**src/rtl/quasi_oam_dma_if.sv**
```systemverilog
// Core-side and system-bus-side signal bundle for the sprite DMA.
// slave is the controller's view; master is the environment's view.
interface quasi_oam_dma_if;
   logic        cpuRequestWrite;
   logic [15:0] cpuRqAddress;
   logic [7:0]  cpuDataOut;
   logic        cpuHalt;
   logic        busRequestWrite;
   logic [15:0] busRqAddress;
   logic [7:0]  busDataOut;
   logic [7:0]  busDataIn;
   logic        dmaActive;

   modport slave (
      input  cpuRequestWrite, cpuRqAddress, cpuDataOut, busDataIn,
      output cpuHalt, busRequestWrite, busRqAddress, busDataOut,
      output dmaActive
   );

   modport master (
      output cpuRequestWrite, cpuRqAddress, cpuDataOut, busDataIn,
      input  cpuHalt, busRequestWrite, busRqAddress, busDataOut,
      input  dmaActive
   );
endinterface

```
**src/rtl/quasi_oam_dma.sv**
```systemverilog
// Sprite OAM DMA: a write to DMA_REG copies page $XX00-$XXFF to OAM_PORT.
// QUASI_OAM_DMA_ALIGN_EN adds the parity-driven ALIGN cycle after HALT.
module quasi_oam_dma #(
   parameter logic [15:0] DMA_REG  = 16'h4014,
   parameter logic [15:0] OAM_PORT = 16'h2004
) (
   input  logic             clk,
   input  logic             reset,
   quasi_oam_dma_if.slave   io
);
   typedef enum logic [2:0] {
      IDLE  = 3'd0,
      HALT  = 3'd1,
      ALIGN = 3'd2,
      READ  = 3'd3,
      WRITE = 3'd4
   } state_e;

   state_e     state_q, state_d;
   logic [7:0] page_q, page_d;
   logic [7:0] index_q, index_d;
   logic       start;

`ifdef QUASI_OAM_DMA_ALIGN_EN
   logic parity_q, parity_d;

   assign parity_d = ~parity_q;

   always_ff @(posedge clk or posedge reset) begin
      if (reset) parity_q <= 1'b0;
      else       parity_q <= parity_d;
   end
`endif

   assign start = (state_q == IDLE) && io.cpuRequestWrite &&
                  (io.cpuRqAddress == DMA_REG);

   always_ff @(posedge clk or posedge reset) begin
      if (reset) begin
         state_q <= IDLE;
         page_q  <= 8'h00;
         index_q <= 8'h00;
      end else begin
         state_q <= state_d;
         page_q  <= page_d;
         index_q <= index_d;
      end
   end

   always_comb begin
      state_d = state_q;
      page_d  = page_q;
      index_d = index_q;
      unique case (state_q)
         IDLE: begin
            if (start) begin
               page_d  = io.cpuDataOut;
               index_d = 8'h00;
               state_d = HALT;
            end
         end
         HALT: begin
`ifdef QUASI_OAM_DMA_ALIGN_EN
            state_d = parity_q ? ALIGN : READ;
`else
            state_d = READ;
`endif
         end
`ifdef QUASI_OAM_DMA_ALIGN_EN
         ALIGN: state_d = READ;
`endif
         READ:  state_d = WRITE;
         WRITE: begin
            // Exit on the last index so index never wraps mid-transfer
            if (index_q == 8'hFF) begin
               state_d = IDLE;
            end else begin
               index_d = index_q + 8'd1;
               state_d = READ;
            end
         end
         default: state_d = IDLE;
      endcase
   end

   always_comb begin
      io.busRequestWrite = io.cpuRequestWrite;
      io.busRqAddress    = io.cpuRqAddress;
      io.busDataOut      = io.cpuDataOut;
      io.cpuHalt         = (state_q != IDLE);
      io.dmaActive       = (state_q != IDLE);
      unique case (state_q)
         HALT, ALIGN: begin
            io.busRequestWrite = 1'b0;
            io.busRqAddress    = {page_q, 8'h00};
            io.busDataOut      = 8'h00;
         end
         READ: begin
            io.busRequestWrite = 1'b0;
            io.busRqAddress    = {page_q, index_q};
            io.busDataOut      = 8'h00;
         end
         WRITE: begin
            io.busRequestWrite = 1'b1;
            io.busRqAddress    = OAM_PORT;
            io.busDataOut      = io.busDataIn;
         end
         default: ;
      endcase
   end
endmodule

```
**src/flat_wrapper.sv**
```systemverilog
// flat-port wrapper written by rule: the top's interface ports become plain ports
module quasi_oam_dma_flat 
#(
   parameter logic [15:0] DMA_REG  = 16'h4014,
   parameter logic [15:0] OAM_PORT = 16'h2004
)
  (clk, reset, io_cpuRequestWrite, io_cpuRqAddress, io_cpuDataOut, io_busDataIn, io_cpuHalt, io_busRequestWrite, io_busRqAddress, io_busDataOut, io_dmaActive);
  quasi_oam_dma_if io_i ();
  input  logic clk;
  input  logic reset;
  input wire logic [$bits(io_i.cpuRequestWrite)-1:0] io_cpuRequestWrite;
  input wire logic [$bits(io_i.cpuRqAddress)-1:0] io_cpuRqAddress;
  input wire logic [$bits(io_i.cpuDataOut)-1:0] io_cpuDataOut;
  input wire logic [$bits(io_i.busDataIn)-1:0] io_busDataIn;
  output wire logic [$bits(io_i.cpuHalt)-1:0] io_cpuHalt;
  output wire logic [$bits(io_i.busRequestWrite)-1:0] io_busRequestWrite;
  output wire logic [$bits(io_i.busRqAddress)-1:0] io_busRqAddress;
  output wire logic [$bits(io_i.busDataOut)-1:0] io_busDataOut;
  output wire logic [$bits(io_i.dmaActive)-1:0] io_dmaActive;
  assign io_i.cpuRequestWrite = io_cpuRequestWrite;
  assign io_i.cpuRqAddress = io_cpuRqAddress;
  assign io_i.cpuDataOut = io_cpuDataOut;
  assign io_i.busDataIn = io_busDataIn;
  assign io_cpuHalt = io_i.cpuHalt;
  assign io_busRequestWrite = io_i.busRequestWrite;
  assign io_busRqAddress = io_i.busRqAddress;
  assign io_busDataOut = io_i.busDataOut;
  assign io_dmaActive = io_i.dmaActive;
  quasi_oam_dma #(.DMA_REG(DMA_REG), .OAM_PORT(OAM_PORT)) u_core (.clk(clk), .reset(reset), .io(io_i));
endmodule
```
**config.mk**
```make
export PLATFORM = ihp-sg13g2
export DESIGN_NAME = quasi_oam_dma_flat
export DESIGN_NICKNAME = d
export VERILOG_FILES = /design/src/rtl/quasi_oam_dma_if.sv /design/src/rtl/quasi_oam_dma.sv /design/src/flat_wrapper.sv
export SDC_FILE = /design/constraint.sdc
export NUM_CORES = 1
export LEC_CHECK = 0
export BUFFER_PORTS_ARGS = -buffer_cell sg13g2_buf_2
export CAP_MARGIN = 15
export CORE_MARGIN = 35
export CORE_UTILIZATION = 32
export CTS_CLUSTER_DIAMETER = 50
export DETAILED_ROUTE_END_ITERATION = 12
export PLACE_DENSITY = 0.59
export SETUP_SLACK_MARGIN = 0.15
export SYNTH_ARGS = -nofsm -noshare
export SYNTH_HDL_FRONTEND = slang
export SYNTH_SLANG_ARGS = --single-unit
export TNS_END_PERCENT = 20
```
**constraint.sdc**
```tcl
create_clock -name clk -period 1.44 [get_ports clk]
set_clock_uncertainty 0.05 [all_clocks]
set_input_delay 0 -clock clk [delete_from_list [all_inputs] [get_ports clk]]
set_output_delay 0 -clock clk [all_outputs]
set_load 0.02 [all_outputs]
```
==> results of run 1 <==
## cell type report
class                   instances  area [µm²]
fillers                       513        4440
clock inverters                 1        5.44
inverters                       5        27.2
multi-input cells             162        1680
clock buffers                   5        72.6
flip-flops and latches         19         931
repair buffers                 91         858
## timing repair
action                     in CTS  in global routing
hold buffers                    8                  0
hold endpoints to repair        8                  0
resized for setup               1                  9
setup buffers                   2                  0
setup endpoints to repair      25                 36
pin swaps                       1                  1
## registers in the layout, summed over array words and instances, names as in the netlist
register	flops
u_core.state_q	3
u_core.index_q	8
u_core.page_q	8
## cells by family (layout without fill, tap and decap cells)
| family | after synthesis | in the layout | share of synthesized area [%] |
|---|---|---|---|
| multiplexers | 16 | 16 | 10.6 |
| AO/OA/AOI/OAI | 59 | 59 | 21.5 |
| buffers and inverters | 19 | 102 | 5.06 |
| flip-flops | 19 | 19 | 34.1 |
| XOR/XNOR | 2 | 2 | 1.06 |
| AND/OR/NAND/NOR | 85 | 85 | 27.6 |
## worst max-delay path: cells and delay by family (launching register included)
family | cells | cell delay [ns]
AO/OA/AOI/OAI | 2 | 0.14
AND/OR/NAND/NOR | 2 | 0.21
buffers and inverters | 3 | 0.42
flip-flops | 1 | 0.22
## cells in the final DEF, fill, tap and decap left out
cell type / count
and4_1: 1
nor2b_1: 9
xnor2_1: 1
o21ai_1: 24
nand3_1: 12
buf_4: 5
a21o_1: 10
xor2_1: 1
dfrbpq_1: 19
inv_1: 6
and3_1: 2
nand3b_1: 2
nand2_1: 23
a21oi_1: 17
and2_1: 11
nor2_2: 1
or3_1: 1
a22oi_1: 8
buf_1: 14
buf_2: 69
nor3_1: 4
nor4_2: 1
nor2_1: 6
dlygate4sd3_1: 8
nand2_2: 1
nor2b_2: 1
nand2b_1: 2
or2_1: 3
nor4_1: 1
nand4_1: 4
mux2_1: 16
## report_power, final
group	switching, mW	total, mW	internal (mW)
Combinational	0.0310	0.0732	0.0422
Sequential	0	0.690	0.690
Clock	0.120	0.250	0.130
Total	0.151	1.01	0.862
## metrics by stage
step	setup slack, ns	power [mW]	instance area, µm²	instances
2_1_floorplan	0.382	0.711	2730	200
3_3_place_gp	0.195	0.758	3320	267
3_5_place_dp	0.149	0.758	3320	267
4_1_cts	0.107	1.02	3540	283
5_1_grt	0.123	1.04	3570	283
6_report	0.211	1.01	3570	283
## metal layers
layer | vias to the layer above | global-route usage (%)
Metal5 | - | 0
Metal4 | 0 | 0
Metal3 | 6 | 7.47
Metal2 | 730 | 8.56
Metal1 | 888 | -
## worst max path at each step
stage / end / startpoint / slack [ns] / depth (start not counted)
after global placement: u_core.page_q[7] / u_core.state_q[2] / 0.20 / 5
final: io_busRqAddress[13] / u_core.state_q[1] / 0.21 / 7
after detailed placement: u_core.page_q[6] / u_core.state_q[2] / 0.15 / 5
after floorplan: u_core.page_q[1] / u_core.state_q[2] / 0.38 / 5
after CTS: io_busRqAddress[6] / u_core.state_q[2] / 0.11 / 6
after global routing: io_busDataOut[5] / u_core.state_q[1] / 0.12 / 7
==> impl_metrics.ini, run 1 <==
[critical_path]
startpoint_type = register
cp_common_cell = buf_2
end_kind = output pin
crit_arrival_ns = 1.18
cp_max_fo = 8
crit_chain = nor2_2 -> buf_2 -> buf_2 -> and2_1 -> a21oi_1 -> a21oi_1 -> buf_2
cp.required_ns = 1.39
slowest_stage = dfrbpq_1
rrSetupSlack_ns = 0.22
crit_type = register to output pin
max_stage_delay_ns = 0.22
reg2reg_to = u_core.page_q[7]
r2r-start = u_core.state_q[1]
reg2reg_depth = 6

[sta]
final-setup-viol-count = 0
worst_slew_pin_slew_ns = 0.301
rsz0062_at_grt = true
final-hold-violation-count = 0
hold_slack_ns = 0.105
finalCritPeriodShare_pct = 85.3
relSlewSlack_pct = 88.0
period_needed_ns = 1.23
max_freq_ghz = 0.814
setup_tns_ns = 0
slew_viol_final = 0
drv_fanout = 0

[drt]
drc = 0
vias = 1624
drt_wl_total_um = 8040
via_per_inst = 5.74
routed.top_layer = Metal4
first_pass_iters = 4
dr.first_iter.drc_count = 56
wl_metal2_um = 3850
wl_metal4_um = 47
wl_per_cell_um = 28.4
postRouteAntennaNets = 0
metal3_length_um = 4140

[power]
p_per_area_mw_per_mm2 = 284
ir_drop_mv = 3.00
p_leak_nw = 295

[placed_design]
dp_hpwl_um = 6870
finalWeightedCongestion = 0.539
port_buffers = 61

[final_layout]
nets = 319
fin_util_pct = 44.6
drive_gt1_share_pct = 27.6
antenna_cells = 0
area_delta_synth_final_pct = 30.9

[synthesis]
ys.flop_type = dfrbpq_1
syn_avg_cell_area_um2 = 13.6
synth_common_cells = 24 x nand2_1, 24 x o21ai_1, 19 x dfrbpq_1
post_synth_num_cell_types = 27
synth-seq-cells = 19
syn_inst = 200
synth_top_area_cell = dfrbpq_1
synth_top_area_share_pct = 34.1
yosys_warnings = 1
ys_seq_area_share_pct = 34.1
syn_area_mm2 = 0.00273
synth_fp_nets = 235
synth.area.top_cells = dfrbpq_1 34%, mux2_1 11%, o21ai_1 8.0%, nand2_1 6.4%, a21oi_1 5.7%

[clock_network]
clockBufferDepth = 2
clk_pin_slew_ns = 0.04
htree_levels = 2
insertion_delay_ns = 0.19
cts_sinks = 19
cts_buffers = 5
cts-root-buf = buf_4
cts_tree = built

[hold_path]
min-delay-path-class = input port to asynchronous set/reset pin

[global_route]
grt_pass1_vias = 1714
antenna_found_initial = 0
grt_overflow = 0
grt_max_degree = 9
grtUsageTotal_pct = 3.99
grt_pass1_wl_um = 11600

[floorplanning]
rows = 23
fp.dieArea_mm2 = 0.0263
start_util_pct = 34.0
ioPinCount = 62
die_y_um = 162
coreArea_mm2 = 0.00801
die_w_um = 162
well_tap_count = 0

[run_status]
status = completed

[flow_run]
max_cap_violations = 0
(Power assumes the default switching activity.)
==> run 2: changes to the inputs <==
- MAX_ROUTING_LAYER: default -> Metal4
==> run 2 against run 1 <==
  * First-iteration DRC count decreased by 1.8%
  * Die area unchanged
  * Design area unchanged
  * Cell count unchanged
  * Fmax about the same
  * Non-clock buffer count unchanged
  * Highest routed layer unchanged
==> impl_metrics.ini, run 2 (synthesis gave the netlist of run 1 again) <==
[final_layout]
nets = 319
layout_common_cells = 69 x buf_2, 24 x o21ai_1, 23 x nand2_1
final_common_cell = buf_2
final_area_mm2 = 0.00357
fill_cells = 513
drive_gt1_share_pct = 27.6
antenna_cells = 0
area_delta_synth_final_pct = 30.9
reg.largest.list = u_core.index_q x8, u_core.page_q x8, u_core.state_q x3

[critical_path]
crit_arrival_ns = 1.18
max_stage_delay_ns = 0.23
end_kind = output pin
reg2reg_depth = 6
startpoint_type = register
rrSetupSlack_ns = 0.22
cp_max_fo = 8
cp_num_buf_inv = 2
slowest_stage = dfrbpq_1
crit_type = register to output pin
r2r-start = u_core.state_q[1]
cp.required_ns = 1.39
cp_top_family = buffers and inverters
cp_common_cell = a21oi_1
reg2reg_to = u_core.page_q[7]
crit_chain = or2_1 -> buf_1 -> a21oi_1 -> a21oi_1 -> buf_2

[clock_network]
cts_tree = built
cts_sinks = 19
clk_pin_slew_ns = 0.04
cts-root-buf = buf_4
htree_levels = 2
cts_buffers = 5
insertion_delay_ns = 0.19
clockBufferDepth = 2

[floorplanning]
coreArea_mm2 = 0.00801
fp.dieArea_mm2 = 0.0263
start_util_pct = 34.0
ioPinCount = 62
rows = 23
die_w_um = 162
die_y_um = 162
well_tap_count = 0

[run_status]
status = completed

[power]
ir_drop_mv = 3.00
comb_power_share_pct = 7.2
p_sw_mw = 0.152
p_clk_share_pct = 24.8
p_sw_share_pct = 15.0
intPower_mw = 0.862
p_per_area_mw_per_mm2 = 284
seqPwrFrac_pct = 68.0
p_leak_nw = 295

[global_route]
top_usage_layer = Metal2
use_metal3_pct = 7.44
grt_pass1_wl_um = 11600
grt_pass1_vias = 1717
grt_use_metal2_pct = 8.61
grt_max_degree = 9
grt_overflow = 0
antenna_found_initial = 0
grtUsageTotal_pct = 5.52
use_metal4_pct = 0

[placed_design]
finalWeightedCongestion = 0.670
place_area_mm2 = 0.00332
place_ws_ns = 0.149
port_buffers = 61
dp_hpwl_um = 6870

[drt]
drt_wl_total_um = 8070
postRouteAntennaNets = 0
drc = 0
via_per_inst = 5.76
wl_per_cell_um = 28.5
first_pass_iters = 5
vias = 1630
dr.first_iter.drc_count = 55

[sta]
final-setup-viol-count = 0
worst_slew_pin_slew_ns = 0.301
layout_setup_ws_ns = 0.211
setup_tns_ns = 0
rsz0062_at_grt = true
relSlewSlack_pct = 88.0
slew_viol_final = 0
drv_fanout = 0
finalCritPeriodShare_pct = 85.4
final-hold-violation-count = 0
period_needed_ns = 1.23
max_freq_ghz = 0.814

[flow_run]
max_cap_violations = 0

[hold_path]
min-delay-path-class = input port to asynchronous set/reset pin
[run 2: cell counts in the layout (fill, tap and decap cells not counted)]
Identical to the previous run, type by type.
[run 2: worst max path at each step]
stage	start	end	slack, ns	cells after the start
floorplan	u_core.state_q[2]	u_core.page_q[1]	0.38	5
global placement	u_core.state_q[2]	u_core.page_q[7]	0.20	5
detailed placement	u_core.state_q[2]	u_core.page_q[6]	0.15	5
CTS	u_core.state_q[2]	io_busRqAddress[6]	0.11	6
global route	u_core.state_q[1]	io_busDataOut[5]	0.12	7
finish	u_core.state_q[0]	io_busRqAddress[13]	0.21	5
[run 2: through the flow]
step | cells | power [mW] | hold WS (ns) | util, %
floorplan | 200 | 0.711 | 0.0657 | -
finish | 283 | 1.01 | 0.106 | 44.6
CTS | 283 | 1.02 | 0.108 | 44.2
global route | 283 | 1.04 | 0.117 | 44.6
global placement | 267 | 0.758 | 0.161 | 41.4
detailed placement | 267 | 0.758 | 0.155 | 41.4
[run 2: routing by layer]
metal	wire, µm	up-vias
Metal5	0	-
Metal4	43	0
Metal3	4130	14
Metal2	3900	730
Metal1	-	886
[run 2: timing repair]
item | in CTS | in global routing
hold endpoints to repair | 8 | 0
setup buffers | 2 | 0
hold buffers | 8 | 0
pin swaps | 1 | 1
gates resized for setup | 1 | 9
setup endpoints to repair | 25 | 36
[run 2: area by class of cell]
| class | count | area (µm²) | area share (%) |
|---|---|---|---|
| multi-input combinational | 162 | 1680 | 47.0 |
| sequential | 19 | 931 | 26.1 |
| timing repair buffer | 91 | 858 | 24.0 |
| clock buffer | 5 | 72.6 | 2.03 |
| inverter | 5 | 27.2 | 0.762 |
| clock inverter | 1 | 5.44 | 0.152 |
[run 2: power by group through the flow]
stage	Clock (mW)	Combinational, mW	Sequential (mW)
global placement	0	0.0598	0.698
CTS	0.253	0.0731	0.690
detailed placement	0	0.0598	0.698
global route	0.271	0.0787	0.690
floorplan	0	0.0132	0.698
finish	0.251	0.0732	0.690
==> run 3: changes to the inputs <==
- CELL_PAD_IN_SITES_DETAIL_PLACEMENT: default -> 0
- CELL_PAD_IN_SITES_GLOBAL_PLACEMENT: default -> 1
- PLACE_DENSITY: 0.59 -> 0.77
- clock period: 1.44 -> 1.04 ns (I/O delays scaled with it)
==> run 3 against run 2 <==
  * The run now ends with setup timing unresolved
  * Count of clock-buffer cells in the layout is 2 higher
  * Design area rose by 20%
  * Via count increased by 11%
  * Cell count rose by 13%
  * Die area unchanged
  * Sequential power is 39% higher
  * Largest cell class unchanged
==> impl_metrics.ini, run 3 (synthesis gave the netlist of run 1 again) <==
[floorplanning]
fp.dieArea_mm2 = 0.0263
well_tap_count = 0
die_w_um = 162
start_util_pct = 34.0
die_y_um = 162
rows = 23
coreArea_mm2 = 0.00801
ioPinCount = 62

[final_layout]
area_delta_synth_final_pct = 57.7
reg.largest.list = u_core.index_q x8, u_core.page_q x8, u_core.state_q x3
antenna_cells = 0
fill_cells = 488
nets = 353
drive_gt1_share_pct = 36.4
final_common_cell = buf_2
layout_common_cells = 67 x buf_2, 30 x buf_1, 24 x o21ai_1

[clock_network]
htree_levels = 2
cts_buffers = 5
cts_tree = built
insertion_delay_ns = 0.19
clockBufferDepth = 2
cts_sinks = 19
cts-root-buf = buf_4
clk_pin_slew_ns = 0.04

[critical_path]
end_kind = output pin
r2r-start = u_core.state_q[0]
crit_type = register to output pin
crit_arrival_ns = 1.04
startpoint = u_core.state_q[0]
cp.required_ns = 0.99
cp_max_fo = 6
startpoint_type = register

[run_status]
violations = setup timing
status = complete, but fails checks

[power]
seqPwrFrac_pct = 66.0
p_leak_nw = 264
totalPowerFinal_mw = 1.45
p_per_area_mw_per_mm2 = 338
comb_power_share_pct = 7.3
p_sw_share_pct = 16.0
ir_drop_mv = 4.28
p_sw_mw = 0.233
p_clk_share_pct = 26.7
intPower_mw = 1.22

[global_route]
grt_max_degree = 9
antenna_found_initial = 0
grt_pass1_vias = 1883
grt_overflow = 0
grtUsageTotal_pct = 6.17
grt_pass1_wl_um = 13100

[sta]
rsz0062_at_grt = true
worst_slew_pin_slew_ns = 0.236
max_freq_ghz = 0.922
final-setup-viol-count = 32
layout_setup_ws_ns = -0.0451
relSlewSlack_pct = 90.6
final-hold-violation-count = 0
hold_slack_ns = 0.0649
slew_viol_final = 0
finalCritPeriodShare_pct = 104
drv_fanout = 0
period_needed_ns = 1.09

[placed_design]
port_buffers = 61
place_ws_ns = -0.0274
dp_hpwl_um = 7140
finalWeightedCongestion = 0.673

[drt]
vias = 1812
drt_wl_total_um = 8970
postRouteAntennaNets = 0
drc = 0
wl_per_cell_um = 28.1
wl_metal4_um = 125
wl_metal2_um = 4610
metal3_length_um = 4230
dr.first_iter.drc_count = 51
first_pass_iters = 4
via_per_inst = 5.68

[hold_path]
min-delay-path-class = input port to asynchronous set/reset pin

[flow_run]
max_cap_violations = 0
## run 3: layout make-up
cell class	count	area [µm²]	area share, %
Multi-Input combinational cell	162	1750	40.6
Sequential cell	19	936	21.8
Timing Repair Buffer	125	1500	34.9
Clock inverter	1	5.44	0.127
Inverter	5	27.2	0.633
Clock buffer	7	87.1	2.03
## run 3: critical path, cell delays in order, from the launching register on
cell	delay, ns
dfrbpq_2	0.19
buf_2	0.09
or2_2	0.18
buf_1	0.08
buf_2	0.08
a21oi_2	0.06
o21ai_1	0.06
buf_2	0.11
## run 3: worst paths after layout
path                                        to  slack [ns]  depth (start not counted)
max                        io_busRqAddress[10]       -0.05                          7
min                           u_core.page_q[3]        0.06                          2
max reg2reg                   u_core.page_q[1]       -0.05                          6
min reg2reg                   u_core.page_q[4]        0.28                          1
max in group asynchronous    u_core.state_q[1]        0.57                          3
min in group clk              io_busDataOut[0]        0.19                          4
## run 3: metal layers
layer	vias up	GRT usage (%)	part of all wire, %
Metal4	0	0	1.4
Metal5	-	-	0
Metal1	959	-	-
Metal3	25	7.77	47
Metal2	828	10.3	51
## run 3: metrics by stage
step / setup TNS [ns] / utilization, % / instances / area [µm²]
global placement: -0.00109 / 44.3 / 293 / 3550
detailed placement: -0.137 / 44.3 / 293 / 3550
global route: -3.21 / 53.7 / 319 / 4300
finish: -0.712 / 53.7 / 319 / 4300
CTS: -0.682 / 52.4 / 316 / 4190
floorplan: 0 / - / 200 / 2750
## run 3: repair_timing
action / CTS / global route
hold buffers: 8 / 0
setup endpoints to repair: 46 / 45
setup buffers: 7 / 3
gates resized for setup: 52 / 14
hold endpoints to repair: 8 / 0
pin swaps: 18 / 10
## run 3: power by group through the flow
stage                     logic (mW)  registers [mW]  clock network [mW]
after floorplan               0.0188           0.968                   0
after global placement        0.0843           0.968                   0
after detailed placement      0.0859           0.968                   0
after CTS                      0.104           0.957               0.400
after global routing           0.114           0.958               0.428
final                          0.105           0.959               0.389
